--- config.mk ---
export PLATFORM = asap7
export DESIGN_NAME = lab4_branch_trace_scorer
export DESIGN_NICKNAME = d
export VERILOG_FILES = /design/src/rtl/lab4_branch_scorer_pkg.sv /design/src/rtl/lab4_branch_SatCounter.sv /design/src/rtl/lab4_branch_trace_scorer.sv
export SDC_FILE = /design/constraint.sdc
export NUM_CORES = 1
export LEC_CHECK = 0
export BUFFER_PORTS_ARGS = -buffer_cell BUFx4_ASAP7_75t_R
export CAP_MARGIN = 30
export CELL_PAD_IN_SITES_DETAIL_PLACEMENT = 2
export CELL_PAD_IN_SITES_GLOBAL_PLACEMENT = 2
export CORE_MARGIN = 2
export CORE_UTILIZATION = 33
export CORNER = BC
export CTS_CLUSTER_SIZE = 30
export DETAILED_ROUTE_END_ITERATION = 8
export PLACE_DENSITY = 0.9
export SLEW_MARGIN = 10
export SYNTH_ARGS = -nofsm -noshare
export SYNTH_HDL_FRONTEND = slang
export SYNTH_SLANG_ARGS = --single-unit
--- constraint.sdc ---
# times in ps, capacitances in fF
create_clock -name clk -period 210 [get_ports clk]
set_input_delay 10.5 -clock clk [delete_from_list [all_inputs] [get_ports clk]]
set_output_delay 10.5 -clock clk [all_outputs]
set_load 1 [all_outputs]
--- src/rtl/lab4_branch_scorer_pkg.sv ---
// rtl/lab4_branch_scorer_pkg.sv - shared state encoding and defaults for the branch trace scorer
package lab4_branch_scorer_pkg;

    localparam int CNT_W_DEFAULT = 32;

    typedef enum logic [2:0] {
        S_IDLE    = 3'd0,
        S_READY   = 3'd1,
        S_PREDICT = 3'd2,
        S_UPDATE  = 3'd3,
        S_DONE    = 3'd4
    } state_t;

endpackage

--- src/rtl/lab4_branch_SatCounter.sv ---
// rtl/lab4_branch_SatCounter.sv - saturating up-counter with synchronous clear
module lab4_branch_SatCounter #(
    parameter int W = 32
) (
    input  logic         clk,
    input  logic         reset,
    input  logic         clear,
    input  logic         inc,
    output logic [W-1:0] count
);

    logic [W-1:0] count_q, count_d;

    // Clear has priority so a start on the same edge as a final update leaves zero.
    always_comb begin
        count_d = count_q;
        if (clear) begin
            count_d = '0;
        end else if (inc && (count_q != {W{1'b1}})) begin
            count_d = count_q + 1'b1;
        end
    end

    always_ff @(posedge clk or posedge reset) begin
        if (reset) begin
            count_q <= '0;
        end else begin
            count_q <= count_d;
        end
    end

    assign count = count_q;

endmodule

--- src/rtl/lab4_branch_trace_scorer.sv ---
// rtl/lab4_branch_trace_scorer.sv - drives a branch predictor from a resolved-branch trace and scores it
// Optional direction counters enabled by defining LAB4_BRANCH_TRACE_SCORER_DIR_EN.
module lab4_branch_trace_scorer
    import lab4_branch_scorer_pkg::*;
#(
    parameter int CNT_W = CNT_W_DEFAULT
) (
    input  logic             clk,
    input  logic             reset,
    input  logic             start,
    input  logic             trace_val,
    output logic             trace_rdy,
    input  logic [31:0]      trace_pc,
    input  logic             trace_taken,
    input  logic             trace_last,
    output logic [31:0]      bp_pc,
    input  logic             bp_prediction,
    output logic             bp_update_en,
    output logic             bp_update_val,
    output logic             mispredict,
    output logic [CNT_W-1:0] branch_count,
    output logic [CNT_W-1:0] mispredict_count,
`ifdef LAB4_BRANCH_TRACE_SCORER_DIR_EN
    output logic [CNT_W-1:0] taken_count,
    output logic [CNT_W-1:0] mispredict_taken_count,
`endif
    output logic             done
);

    state_t      state_q, state_d;
    logic [31:0] pc_q, pc_d;
    logic        taken_q, taken_d;
    logic        last_q, last_d;
    logic        pred_q, pred_d;
    logic        accept;
    logic        fire;

    assign trace_rdy = (state_q == S_READY) && !start;
    assign accept    = trace_val && trace_rdy;
    // A start during UPDATE discards the entry, so the strobe and counts are suppressed.
    assign fire      = (state_q == S_UPDATE) && !start;

    always_comb begin
        state_d = state_q;
        pc_d    = pc_q;
        taken_d = taken_q;
        last_d  = last_q;
        pred_d  = pred_q;
        unique case (state_q)
            S_IDLE: begin
                if (start) state_d = S_READY;
            end
            S_READY: begin
                if (start) begin
                    state_d = S_READY;
                end else if (accept) begin
                    state_d = S_PREDICT;
                    pc_d    = trace_pc;
                    taken_d = trace_taken;
                    last_d  = trace_last;
                end
            end
            S_PREDICT: begin
                pred_d  = bp_prediction;
                state_d = start ? S_READY : S_UPDATE;
            end
            S_UPDATE: begin
                if (start)       state_d = S_READY;
                else if (last_q) state_d = S_DONE;
                else             state_d = S_READY;
            end
            S_DONE: begin
                if (start) state_d = S_READY;
            end
            default: state_d = S_IDLE;
        endcase
    end

    always_ff @(posedge clk or posedge reset) begin
        if (reset) begin
            state_q <= S_IDLE;
            pc_q    <= '0;
            taken_q <= 1'b0;
            last_q  <= 1'b0;
            pred_q  <= 1'b0;
        end else begin
            state_q <= state_d;
            pc_q    <= pc_d;
            taken_q <= taken_d;
            last_q  <= last_d;
            pred_q  <= pred_d;
        end
    end

    assign bp_pc         = pc_q;
    assign bp_update_en  = fire;
    assign bp_update_val = taken_q;
    assign mispredict    = fire && (pred_q != taken_q);
    assign done          = (state_q == S_DONE);

    lab4_branch_SatCounter #(.W(CNT_W)) u_branch_cnt (
        .clk   (clk),
        .reset (reset),
        .clear (start),
        .inc   (fire),
        .count (branch_count)
    );

    lab4_branch_SatCounter #(.W(CNT_W)) u_mispredict_cnt (
        .clk   (clk),
        .reset (reset),
        .clear (start),
        .inc   (mispredict),
        .count (mispredict_count)
    );

`ifdef LAB4_BRANCH_TRACE_SCORER_DIR_EN
    lab4_branch_SatCounter #(.W(CNT_W)) u_taken_cnt (
        .clk   (clk),
        .reset (reset),
        .clear (start),
        .inc   (fire && taken_q),
        .count (taken_count)
    );

    lab4_branch_SatCounter #(.W(CNT_W)) u_mispredict_taken_cnt (
        .clk   (clk),
        .reset (reset),
        .clear (start),
        .inc   (mispredict && taken_q),
        .count (mispredict_taken_count)
    );
`endif

endmodule
==> results.md, run 1 <==
Logic synthesis:
- Yosys attributes the largest share of cell area to DFFASRHQNx1_ASAP7_75t_R (46%), AO21x1_ASAP7_75t_R (7.9%), INVx1_ASAP7_75t_R (5.8%).
- Counting every instance in the synthesized netlist gives 607.
- The fraction of post-synthesis cell area in the top cell type by area is approximately 46%.
- In this run the mean area of a mapped cell was 0.138 um^2.
- The sequential share of the synthesized area is 46.1%.
- The prevailing post-synth register cell is DFFASRHQNx1_ASAP7_75t_R.
- The total number of yosys warnings is 1.
- Counting flops with an async set or reset pin after synthesis yields a share of 100%.
- The total of flip-flops plus latches after synthesis is 102.
- Summing every instance area after synthesis gives roughly 84 um^2.
- The count of cell types in the netlist is 38.
- The largest total area in the synthesized netlist belongs to DFFASRHQNx1_ASAP7_75t_R.

GRT:
- The via count of the first global-routing pass is 7860.
- The maximum number of pins on one net before global-route repair is 37.
- The total overflow left after global routing is 0.
- Global routing used 9.45% of the available tracks.
- The wire length of the first global-routing pass is 4710 um.

Timing:
- The minimum clock period after layout is 221 ps.
- Based on the critical path, the design can be clocked at up to 4520 MHz.
- The setup TNS after final layout is -418 ps.
- The part of the cycle the worst path needs is 105%.
- The slew at the pin with the worst max-slew slack is 88.6 ps.
- The count of final hold-check violations is 0.
- The number of pins exceeding their max-slew limit in the final report is 0.
- The number of setup violations in the final report is 62.
- The maximum clock skew at final layout is between 5 and 6 ps.
- After layout, the worst setup slack is -11.4 ps.
- Headroom to the max-slew limit came out at a little over 70%.
- Setup repair after global routing could not meet its margin everywhere.

Route:
- The routed design has 3210 um of wire.
- After the first detailed-routing iteration, the DRC count stood at 165.
- Wire segments on M3 add up to 1720 um in the final route.
- For this block, wires on M2 add up to 1110 um.
- In the routed design, unresolved DRC markers number 0.
- The post-detailed-route count of antenna-violating nets is 0.
- The vias after detailed routing is 7979.
- The average wire length per cell after detail routing is ~2.7 um.
- In the routed layout, each cell is associated on average with a via count of 6.73.
- The first detailed-routing pass took 4 iterations.
- The M4 layer wire length in the routed design is ~290 um.

Clock tree:
- After clock tree synthesis, the clock-pin slew on the worst setup and hold paths is 25 ps.
- The clock latency of the later-clocked register in the worst-skew pair is between 50 and 60 ps.
- The buffer depth of the longest clock path is 2.
- The number of buffers inserted during clock tree synthesis is 9.
- The number of H-tree branching levels is 3.
- The number of sinks on the clock net is 102.
- The library cell used as clock root buffer is BUFx4_ASAP7_75t_R.
- TritonCTS built the clock tree.

Pwr:
- The power density over the cells is around 15000 nW/um^2.
- Power comes to 1920 uW.
- The fraction of power consumed by the clock network is 20.4%.
- In this run switching power makes up 34.7% of total power.
- The highest ir drop seen on vdd is 4.42 mV.
- The internal cell power is 1250 uW.
- The analysis attributes to net switching a power of 664 uW.
- The share of power burned in registers is 36.4%.
- The logic gate share of total power is 43.2%.
- The reported leakage power is 0.0775 uW.

Worst hold path:
- The class of the tightest hold or removal check is in2reg.
- The origin of the worst min-delay path is trace_pc[5].
- The cell count of the worst hold path is 4.
- The path with the worst hold slack has its endpoint at bp_pc[5]$_DFFE_PP0P_.

Job:
- The count of maximum capacitance violations is 0.

Worst setup path:
- STA classifies the critical path startpoint as a register.
- The endpoint of the most critical register-to-register path is u_mispredict_cnt.count[28]$_DFFE_PP0P_.
- The type of element capturing the critical path is a register.
- The category of the critical setup timing path is reg2reg.
- Of all nets on the critical path, the largest fanout is 8.
- The worst flop-to-flop path startpoint is pred_q$_DFFE_PP0P_.
- The setup slack of the worst register-to-register path is -11 ps.
- The data arrival at the endpoint of the critical path is 258 ps.
- The worst reg-to-reg path cell count is 7.
- The required time at the endpoint of the critical path is 247 ps.

Die:
- The floorplan step defined a core boundary enclosing 249 um^2.
- The height of the die is 19.9 um.
- The number of ports placed on the die boundary is 140.
- After floorplanning, the core was divided into 58 placement rows.
- The die covers 398 um^2.
- The overall die width is 19.9 um.
- For this configuration, the core starts out at a cell density of 33.8%.

Placed design:
- The cell count after placement is 1041.
- The count of buffers added on input and output ports is 139.
- The congestion estimate from routability-driven global placement came to 0.547.
- The HPWL after detailed placement is 2000 um.

Cells and area:
- The signed area change from the synthesized netlist to the final layout is 50.5%.
- The filler-free cell count of the finished design is 1186.
- The net count of the finished layout is 1105.
- The final standard cell utilization of the core is between 50% and 60%.
- The repair_antennas step left the layout with diodes totalling 0.
- Cells with a size suffix above 1 make up between 40% and 50% of the layout.

Status:
- The flow ran to the end, but the final reports show violations.
- The checks that failed: setup timing.
-- cells in the mapped netlist, types with 2 or more instances --
cell and number:
INVx1_ASAP7_75t_R 111, DFFASRHQNx1_ASAP7_75t_R 102, AO21x1_ASAP7_75t_R 76, OA21x2_ASAP7_75t_R 41
AND3x1_ASAP7_75t_R 37, NOR2x1_ASAP7_75t_R 31, OR4x1_ASAP7_75t_R 25, OR3x1_ASAP7_75t_R 20
BUFx2_ASAP7_75t_R 19, NAND2x1_ASAP7_75t_R 14, OA211x2_ASAP7_75t_R 14, OR5x1_ASAP7_75t_R 13
OR2x2_ASAP7_75t_R 12, BUFx3_ASAP7_75t_R 11, NOR3x1_ASAP7_75t_R 11, AND4x1_ASAP7_75t_R 8
AOI21x1_ASAP7_75t_R 8, AND2x2_ASAP7_75t_R 6, AO221x1_ASAP7_75t_R 6, BUFx6f_ASAP7_75t_R 5
OA31x2_ASAP7_75t_R 5, OAI21x1_ASAP7_75t_R 5, AO31x2_ASAP7_75t_R 4, AOI211x1_ASAP7_75t_R 4
AO211x2_ASAP7_75t_R 3, XNOR2x2_ASAP7_75t_R 3, AND5x1_ASAP7_75t_R 2
-- per-stage QoR --
stage          hold WS [ps]  worst slack (ps)  area (um^2)
2_1_floorplan          15.4             -13.7         88.8
5_1_grt              -0.442             -15.0          126
6_report              0.603             -11.4          126
3_3_place_gp           32.0             -9.92          114
3_5_place_dp           32.3             -13.0          114
4_1_cts              0.0329             -10.4          125
-- state kept, by name, summed over array words and instances (netlist names) --
register                count
bp_pc                      32
bp_update_val               1
last_q                      1
pred_q                      1
state_q                     3
u_branch_cnt.count         32
u_mispredict_cnt.count     32
-- power groups by stage --
stage / clock, uW / combinational (uW) / sequential, uW
global placement: 0 / 664 / 703
floorplan: 0 / 406 / 706
finish: 390 / 828 / 697
global route: 410 / 864 / 703
detailed placement: 0 / 677 / 707
CTS: 390 / 793 / 690
-- final cells by class --
class,count,area [um^2]
fillers,1709,122
inverters,113,5.03
multi-input cells,356,38.2
clock buffers,9,0.919
tie cells,102,4.46
flip-flops and latches,102,38.7
clock inverters,6,0.467
repair buffers,382,35.3
well taps,116,3.38
-- kinds of logic (layout without fill, tap and decap cells) --
logic type,after synthesis,in the layout,share of synthesized area (%)
buffers and inverters,149,510,9.76
xor gates and xnor gates,3,3,0.573
DFF,102,102,46.1
and+or+nand+nor,183,183,21.3
other,1,102,0.0521
AOI/OAI and AO/OA,169,170,22.3
-- worst max path at each step --
| stage | startpoint | endpoint | slack (ps) |
|---|---|---|---|
| finish | pred_q$_DFFE_PP0P_ | u_mispredict_cnt.count[28]$_DFFE_PP0P_ | -11 |
| detailed placement | u_branch_cnt.count[11]$_DFFE_PP0P_ | u_branch_cnt.count[4]$_DFFE_PP0P_ | -13 |
| CTS | pred_q$_DFFE_PP0P_ | u_mispredict_cnt.count[28]$_DFFE_PP0P_ | -10 |
| global placement | u_branch_cnt.count[11]$_DFFE_PP0P_ | u_branch_cnt.count[4]$_DFFE_PP0P_ | -10 |
| global route | pred_q$_DFFE_PP0P_ | u_mispredict_cnt.count[2]$_DFFE_PP0P_ | -15 |
| floorplan | u_branch_cnt.count[1]$_DFFE_PP0P_ | u_branch_cnt.count[28]$_DFFE_PP0P_ | -14 |
-- layout by cell type (no fill, tap or decap), types with 3 or more instances in the layout --
cell                     Yosys  final
AND2x2_ASAP7_75t_R           6      5
AND3x1_ASAP7_75t_R          37     37
AND4x1_ASAP7_75t_R           8      7
AO211x2_ASAP7_75t_R          3      3
AO21x1_ASAP7_75t_R          76     76
AO221x1_ASAP7_75t_R          6      6
AO31x2_ASAP7_75t_R           4      4
AOI211x1_ASAP7_75t_R         4      4
AOI21x1_ASAP7_75t_R          8      8
BUFx2_ASAP7_75t_R           19    102
BUFx3_ASAP7_75t_R           11    119
BUFx4_ASAP7_75t_R            0    147
BUFx4f_ASAP7_75t_R           1      3
BUFx6f_ASAP7_75t_R           5     19
DFFASRHQNx1_ASAP7_75t_R    102    102
INVx1_ASAP7_75t_R          111    109
INVx2_ASAP7_75t_R            1      3
INVx3_ASAP7_75t_R            0      4
INVx4_ASAP7_75t_R            1      3
NAND2x1_ASAP7_75t_R         14     10
NAND2x2_ASAP7_75t_R          0      4
NOR2x1_ASAP7_75t_R          31     28
NOR2x2_ASAP7_75t_R           0      3
NOR3x1_ASAP7_75t_R          11      9
OA211x2_ASAP7_75t_R         14     14
OA21x2_ASAP7_75t_R          41     41
OA31x2_ASAP7_75t_R           5      6
OAI21x1_ASAP7_75t_R          5      5
OR2x2_ASAP7_75t_R           12     10
OR3x1_ASAP7_75t_R           20     20
OR4x1_ASAP7_75t_R           25     24
OR5x1_ASAP7_75t_R           13     13
TIEHIx1_ASAP7_75t_R          1    102
XNOR2x2_ASAP7_75t_R          3      3
-- timing repair --
action	CTS	global route
hold endpoints to repair	62	2
endpoints found under the setup margin	61	81
setup buffers	13	10
gates cloned	6	0
hold buffers	99	2
gates resized for setup	16	15
pin swaps	32	25
-- metal layers --
| metal | global-route usage [%] | part of all wire [%] | vias to the layer above |
|---|---|---|---|
| M7 | 0 | 0 | - |
| M2 | 19.0 | 35 | 4553 |
| M6 | 0 | 0 | 0 |
| M3 | 21.4 | 54 | 451 |
| M1 | - | - | 2891 |
| M5 | 1.86 | 2.7 | 0 |
| M4 | 3.35 | 9.0 | 84 |
-- worst max-delay path, stage by stage, from the launching register on --
cell and delay [ps]:
DFFASRHQNx1_ASAP7_75t_R 48, XNOR2x2_ASAP7_75t_R 27, OR4x1_ASAP7_75t_R 32, INVx2_ASAP7_75t_R 8
OA31x2_ASAP7_75t_R 33, BUFx6f_ASAP7_75t_R 20, AO31x2_ASAP7_75t_R 16, AND3x1_ASAP7_75t_R 18
No activity file was read; power rests on OpenSTA's default activity.
==> inputs of run 2 (changes only) <==
ABC_AREA = 0   (was unset)
TNS_END_PERCENT = 10   (was unset)
==> run 2 against run 1 <==
The flow still finishes with violations (setup timing). Critical path depth decreased by 1. Non-clock buffer count decreased by 16. Combinational power decreased by 3.9%. Clock-buffer cell count increased by 6. Core utilization decreased by 0.16 points. Final cell count decreased by 1.2%. Largest cell class unchanged. Largest power group unchanged.
==> results.md, run 2 (same netlist as run 1, synthesis figures left out) <==
GRT:
- The remaining global-route overflow is 0 (unchanged).
- The via count of the first global-routing pass was 7694 (-2.1%).
- The wire length of the first global-routing pass is 4460 um (-5.3%).
- The combined global-route utilization of all metal layers came to 8.90% (-0.56 points).
- The maximum number of pins on one net before global-route repair was 54 (+46%).

Placed design:
- The post-placement cell area is 113 um^2 (-0.10%).
- The HPWL reported at the end of detailed placement was 1990 um (-0.56%).
- The worst setup slack before clock tree synthesis is -14.1 ps (-1.09 ps).
- The final weighted congestion in routability-driven placement came to 0.546 (-0.15%).
- The count of buffers inserted at the top-level ports was 139 (unchanged).

Pwr:
- The logic gate share of total power is 39.8% (-3.4 points).
- The power density over the cells is 15900 nW/um^2 (+4.8%).
- The switching power share of the total is 32.1% (-2.5 points).
- The share of power burned in registers is 34.9% (-1.5 points).
- The reported net switching power is 643 uW (-3.2%).
- The highest ir drop seen on vdd is 4.35 mV (-1.5%).
- The fraction of power consumed by the clock network is 25.3% (+4.9 points).
- The reported leakage power is 0.0763 uW (-1.5%).
- The total power was 2000 uW (+4.5%).
- The internal cell power came to 1360 uW (+8.6%).

Status:
- The final reports fail on setup timing.
- The flow ran to the end, but the final reports show violations.

Worst setup path:
- The type of element capturing the critical path is a register.
- The maximum net fanout on the critical path came to 6 (-2).
- The data arrival at the endpoint of the critical path was 271 ps (+13 ps).
- The category of the critical setup timing path is reg2reg.
- The worst reg-to-reg path cell count was 6 (-1).
- The kind of start point of the critical path is a register.
- The required time at the endpoint of the critical path is 258 ps (+11 ps).

Route:
- The detailed-route DRC error count was 0 (unchanged).
- The vias after detailed routing was 8002 (+0.29%).
- The average via count per standard cell is 6.83 (+1.5%).
- The total length of routed M3 wires is 1680 um (-2.2%).
- The total wirelength of the detailed-routed design was 3190 um (-0.78%).
- The routed length on M2 is 1100 um (-0.72%).
- The post-detailed-route count of antenna-violating nets is 0 (unchanged).
- The number of optimization iterations in the first detailed-route pass is 4 (unchanged).
- The M4 layer wire length in the routed design is 310 um (+6.9%).
- The first-iteration detailed-routing DRC count is 194 (+18%).
- The average wire length per cell after detail routing is 2.72 um (+0.41%).

Cells and area:
- The final standard cell utilization of the core came to 50.7% (-0.16 points).
- The net count of the finished layout is 1090 (-1.4%).
- The signed area change from the synthesized netlist to the final layout is 50.1%.
- Leaving out fill and tap cells, the most frequent cell in the layout is BUFx4_ASAP7_75t_R.
- The number of diodes is 0 (unchanged).
- The summed area of non-filler cells in the final layout is 126 um^2 (-0.32%).
- The fraction of final layout cells with drive strength greater than 1 was 46.6% (-0.61 points).
- In the layout the commonest cells are BUFx4_ASAP7_75t_R (148), INVx1_ASAP7_75t_R (110), BUFx3_ASAP7_75t_R (104).

Die:
- The area of the die was 398 um^2 (unchanged).
- The placeable core area is 249 um^2 (unchanged).
- The site row count is 58 (unchanged).
- The number of ports placed on the die boundary is 140 (unchanged).
- The starting density of the core was 33.8% (unchanged).
- The overall die width was 19.9 um (unchanged).
- The height of the die came to 19.9 um (unchanged).

Timing:
- The slew at the pin with the worst max-slew slack is 150 ps (+61.5 ps).
- The number of pins exceeding their max-slew limit in the final report is 0 (unchanged).
- The highest achievable clock rate came to 4480 MHz (-0.85%).
- Setup repair after global routing could not meet its margin everywhere.
- The setup TNS after final layout was -337 ps (+81.2 ps).
- The count of final hold-check violations is 0 (unchanged).
- The number of setup violations in the final report is 57 (-8.1%).
- The part of the cycle the worst path needs is 106% (+0.90 points).
- The headroom to the max-slew limit is 53.1% (-19 points).
- The least setup slack across all paths after layout came to -13.3 ps (-1.89 ps).
- The minimum clock period after layout was 223 ps (+1.89 ps).
- The maximum clock skew at final layout is 3.99 ps (-1.10 ps).

Clock tree:
- The clock latency of the later-clocked register in the worst-skew pair came to 50 ps (-2 ps).
- The buffer depth of the longest clock path was 2 (unchanged).
- The number of H-tree branching levels is 3 (unchanged).
- TritonCTS built the clock tree.
- The number of buffers inserted during clock tree synthesis is 9 (unchanged).
- The library cell used as clock root buffer is BUFx4_ASAP7_75t_R.
- The number of sinks on the clock net is 102 (unchanged).
- The clock-pin slew reported for the worst setup and hold paths after clock tree synthesis is 24 ps (about the same).

Job:
- The count of maximum capacitance violations is 0 (unchanged).

Worst hold path:
- The cell count of the worst hold path is 4 (unchanged).
- The class of the tightest hold or removal check is in2reg.
run 2: cell count changes in the layout (fill, tap and decap cells not counted), moves of 3 or more:
| cell | delta |
|---|---|
| BUFx2_ASAP7_75t_R | -3 |
| BUFx6f_ASAP7_75t_R | +5 |
| BUFx12_ASAP7_75t_R | +3 |
| BUFx3_ASAP7_75t_R | -15 |
| INVx3_ASAP7_75t_R | -3 |
run 2: layer usage:
metal	vias to the layer above	part of all wire (%)	track usage, %
M5	0	2.8	1.80
M3	494	53	19.4
M1	2864	-	-
M6	0	0	0
M2	4559	35	18.2
M7	-	0	0
M4	85	9.7	3.83
run 2: worst max-delay path: stages (launching register included):
cell and delay [ps]:
DFFASRHQNx1_ASAP7_75t_R 46, OR5x2_ASAP7_75t_R 47, OR3x1_ASAP7_75t_R 32, OA31x2_ASAP7_75t_R 29, BUFx6f_ASAP7_75t_R 19, AO21x1_ASAP7_75t_R 17, OA211x2_ASAP7_75t_R 26
run 2: final timing paths:
path / slack, ps / endpoint / start
max: -13 / u_mispredict_cnt.count[10]$_DFFE_PP0P_ / u_mispredict_cnt.count[14]$_DFFE_PP0P_
min: 2 / bp_pc[9]$_DFFE_PP0P_ / trace_pc[9]
max reg2reg: -13 / u_mispredict_cnt.count[10]$_DFFE_PP0P_ / u_mispredict_cnt.count[14]$_DFFE_PP0P_
min reg2reg: 45 / u_branch_cnt.count[31]$_DFFE_PP0P_ / u_branch_cnt.count[31]$_DFFE_PP0P_
max in group asynchronous: 131 / u_branch_cnt.count[5]$_DFFE_PP0P_ / reset
min in group asynchronous: 11 / bp_pc[14]$_DFFE_PP0P_ / reset
run 2: what timing repair did:
item                       4_1_cts  5_1_grt
setup endpoints to repair       60       63
setup buffers                    3       11
cloned                           4        4
hold buffers                    90        7
pin swaps                       21       42
hold endpoints to repair        89        7
gates resized for setup         13       14
run 2: power groups by stage:
stage	logic, uW	clock network, uW	registers, uW
finish	796	507	699
global route	827	526	703
CTS	760	502	689
detailed placement	677	0	706
global placement	664	0	703
floorplan	406	0	706
run 2: area by class of cell:
class | count | area, um^2
clock buffers | 15 | 2.04
clock inverters | 1 | 0.0729
fillers | 1703 | 123
inverters | 113 | 5.02
multi-input cells | 357 | 38.3
flip-flops and latches | 102 | 38.7
well taps | 116 | 3.38
tie cells | 102 | 4.46
repair buffers | 366 | 34.0
run 2: metrics by stage:
step	hold slack, ps	cells
after floorplan	15.4	708
after global placement	15.2	1037
after detailed placement	15.1	1037
after CTS	0.0372	1150
after global routing	-0.772	1172
final	1.94	1172
==> inputs of run 3 (changes only) <==
REMOVE_ABC_BUFFERS = 1   (was unset)
SLEW_MARGIN = 20   (was 10)
==> run 3 against run 2 <==
The flow still finishes with violations (setup timing). Final cell count fell by 0.77%. Critical endpoint is now u_mispredict_cnt.count[25]$_DFFE_PP0P_. First-iteration DRC count fell by 39%. Clock-buffer cell count fell by 2. Worst hold slack improved by 1.1 ps. Worst setup slack got worse by 3.7 ps.
==> results.md, run 3 (same netlist as run 1, synthesis figures left out) <==
Status:
- The run finished, with violations left.
- The checks that failed: setup timing.

GRT:
- The maximum number of pins on one net before global-route repair is 38 (-30%).
- The wire length of the first global-routing pass came to 4470 um (+0.34%).
- The combined global-route utilization of all metal layers is 8.89% (about the same).
- The via count of the first global-routing pass is 7811 (+1.5%).
- The remaining global-route overflow came to 0 (unchanged).

Worst setup path:
- The buffer and inverter count on the worst path is 2 (+1).
- The cell class contributing the biggest share of worst-path delay is simple AND/OR/NAND/NOR gates.
- The data arrival at the endpoint of the critical path is 263 ps (-8 ps).
- The delay of the slowest cell on the worst path is 48 ps (about the same).
- The critical path goes through OR5x1, OR3x1, BUFx3, NOR3x1, BUFx3, OR5x1, AND3x1.
- The required time at the endpoint of the critical path was 246 ps (-12 ps).
- For this design, the slowest cell found on the critical path is OR5x1_ASAP7_75t_R.
- The type of element capturing the critical path is a register.
- The category of the critical setup timing path is reg2reg.
- STA classifies the critical path startpoint as a register.
- The maximum net fanout on the critical path is 5 (-1).

Timing:
- The slew at the pin with the worst max-slew slack is 116 ps (-34.4 ps).
- The least setup slack across all paths after layout is -17.0 ps (-3.68 ps).
- The highest achievable clock rate came to 4410 MHz (-1.6%).
- The number of pins exceeding their max-slew limit in the final report is 0 (unchanged).
- Setup repair after global routing could not meet its margin everywhere.
- The minimum clock period after layout is 227 ps (+3.68 ps).
- The maximum clock skew at final layout is 5.05 ps (+1.06 ps).
- The count of final hold-check violations is 0 (unchanged).
- The setup TNS after final layout is -456 ps (-119 ps).
- The part of the cycle the worst path needs is 108% (+1.8 points).
- The headroom to the max-slew limit came to 63.8% (+11 points).
- The number of setup violations in the final report is 50 (-12%).

Cells and area:
- The net count of the finished layout is 1081 (-0.83%).
- Leaving out fill and tap cells, the most frequent cells in the layout are BUFx4_ASAP7_75t_R (147), INVx1_ASAP7_75t_R (109), DFFASRHQNx1_ASAP7_75t_R (102), TIEHIx1_ASAP7_75t_R (102), BUFx3_ASAP7_75t_R (102).
- From synthesis to final layout, the design area changed by 47.9%.
- The filler-free cell count of the finished design is 1163 (-0.77%).
- The most frequent standard cell in the layout excluding fill and tap cells is BUFx4_ASAP7_75t_R.
- The final standard cell utilization of the core came to 49.9% (-0.73 points).
- The number of diodes came to 0 (unchanged).
- The fraction of final layout cells with drive strength greater than 1 is 45.8% (-0.75 points).

Job:
- The count of maximum capacitance violations is 0 (unchanged).

Die:
- The height of the die is 19.9 um (unchanged).
- The overall die width is 19.9 um (unchanged).
- The number of ports placed on the die boundary is 140 (unchanged).
- The placeable core area is 249 um^2 (unchanged).
- The starting density of the core is 33.8% (unchanged).
- The area of the die was 398 um^2 (unchanged).
- The site row count was 58 (unchanged).

Clock tree:
- The clock tree from TritonCTS is built.
- The number of H-tree branching levels is 3 (unchanged).
- The number of sinks on the clock net is 102 (unchanged).
- The number of buffers inserted during clock tree synthesis is 9 (unchanged).
- The clock-pin slew reported for the worst setup and hold paths after clock tree synthesis is 26 ps (+2 ps).
- The buffer depth of the longest clock path is 2 (unchanged).
- The clock latency of the later-clocked register in the worst-skew pair was 51 ps (about the same).
- The cell sitting at the root of the clock tree is a BUFx4_ASAP7_75t_R.

Route:
- The first-iteration detailed-routing DRC count is 119 (-39%).
- The average wire length per cell after detail routing is 2.52 um (-7.2%).
- The total wirelength of the detailed-routed design is 2940 um (-7.9%).
- The average via count per standard cell came to 6.73 (-1.4%).
- The detailed-route DRC error count was 0 (unchanged).
- The number of optimization iterations in the first detailed-route pass came to 4 (unchanged).
- The vias after detailed routing is 7832 (-2.1%).
- The post-detailed-route count of antenna-violating nets is 0 (unchanged).

Placed design:
- The count of buffers inserted at the top-level ports came to 139 (unchanged).
- The final weighted congestion in routability-driven placement is 0.554 (+1.4%).
- The cell count after placement was 1037 (unchanged).
- The HPWL reported at the end of detailed placement came to 2030 um (+2.0%).

Pwr:
- The highest ir drop seen on vdd is 4.81 mV (+11%).
- The power density over the cells is 15600 nW/um^2 (-1.7%).
- The reported leakage power is 0.0742 uW (-2.8%).

Worst hold path:
- The min-delay analysis places its worst path in the category in2reg.
-- run 3: layer usage --
metal | track usage [%] | share of wire [%] | up-vias | routed length [um]
M1 | - | - | 2843 | -
M2 | 17.9 | 35 | 4481 | 1040
M3 | 19.3 | 52 | 434 | 1520
M4 | 4.31 | 10 | 74 | 304
M5 | 1.63 | 2.5 | 0 | 72
M6 | 0 | 0 | 0 | 0
M7 | 0 | 0 | - | 0
-- run 3: path summary, 6_finish.rpt --
| check | start | endpoint | slack [ps] | cells past startpoint |
|---|---|---|---|---|
| max in group asynchronous | reset | u_branch_cnt.count[16]$_DFFE_PP0P_ | 130 | 5 |
| setup / recovery | u_mispredict_cnt.count[14]$_DFFE_PP0P_ | u_mispredict_cnt.count[25]$_DFFE_PP0P_ | -17 | 7 |
| setup reg to reg | u_mispredict_cnt.count[14]$_DFFE_PP0P_ | u_mispredict_cnt.count[25]$_DFFE_PP0P_ | -17 | 7 |
| min in group asynchronous | reset | u_mispredict_cnt.count[26]$_DFFE_PP0P_ | 9 | 4 |
| hold reg to reg | u_mispredict_cnt.count[31]$_DFFE_PP0P_ | u_mispredict_cnt.count[31]$_DFFE_PP0P_ | 43 | 1 |
| hold / removal | trace_pc[6] | bp_pc[6]$_DFFE_PP0P_ | 3 | 4 |
-- run 3: what timing repair did --
action	4_1_cts	5_1_grt
resized for setup	16	9
setup endpoints to repair	55	64
hold endpoints to repair	63	2
setup buffers	9	0
cloned	4	0
hold buffers	95	2
pin swaps	31	18
-- run 3: final cells by class --
class | instances | area (um^2)
clock inverters | 3 | 0.292
flip-flops and latches | 102 | 38.7
multi-input cells | 355 | 37.7
repair buffers | 359 | 33.1
fillers | 1676 | 124
well taps | 116 | 3.38
tie cells | 102 | 4.46
inverters | 113 | 5.03
clock buffers | 13 | 1.53
-- run 3: report_power, final --
part           internal (uW)  total [uW]  switching (uW)
sequential               652         694            41.7
combinational            463         796             334
clock                    190         449             259
total                   1310        1940             634
-- run 3: tightest hold or removal path: cells and delay by family --
kind / cells / cell delay (ps)
buffers and inverters: 3 / 41
AO/OA/AOI/OAI: 1 / 16
-- run 3: through the flow --
step           power (uW)  instance area [um^2]  hold WS [ps]  setup WS [ps]
2_1_floorplan        1080                  85.2          4.53          -94.2
3_3_place_gp         1370                   113          32.3          -10.4
3_5_place_dp         1380                   113          32.5          -15.1
4_1_cts              1930                   123        0.0318          -10.1
5_1_grt              2010                   124         0.144          -19.2
6_report             1940                   124          3.06          -17.0
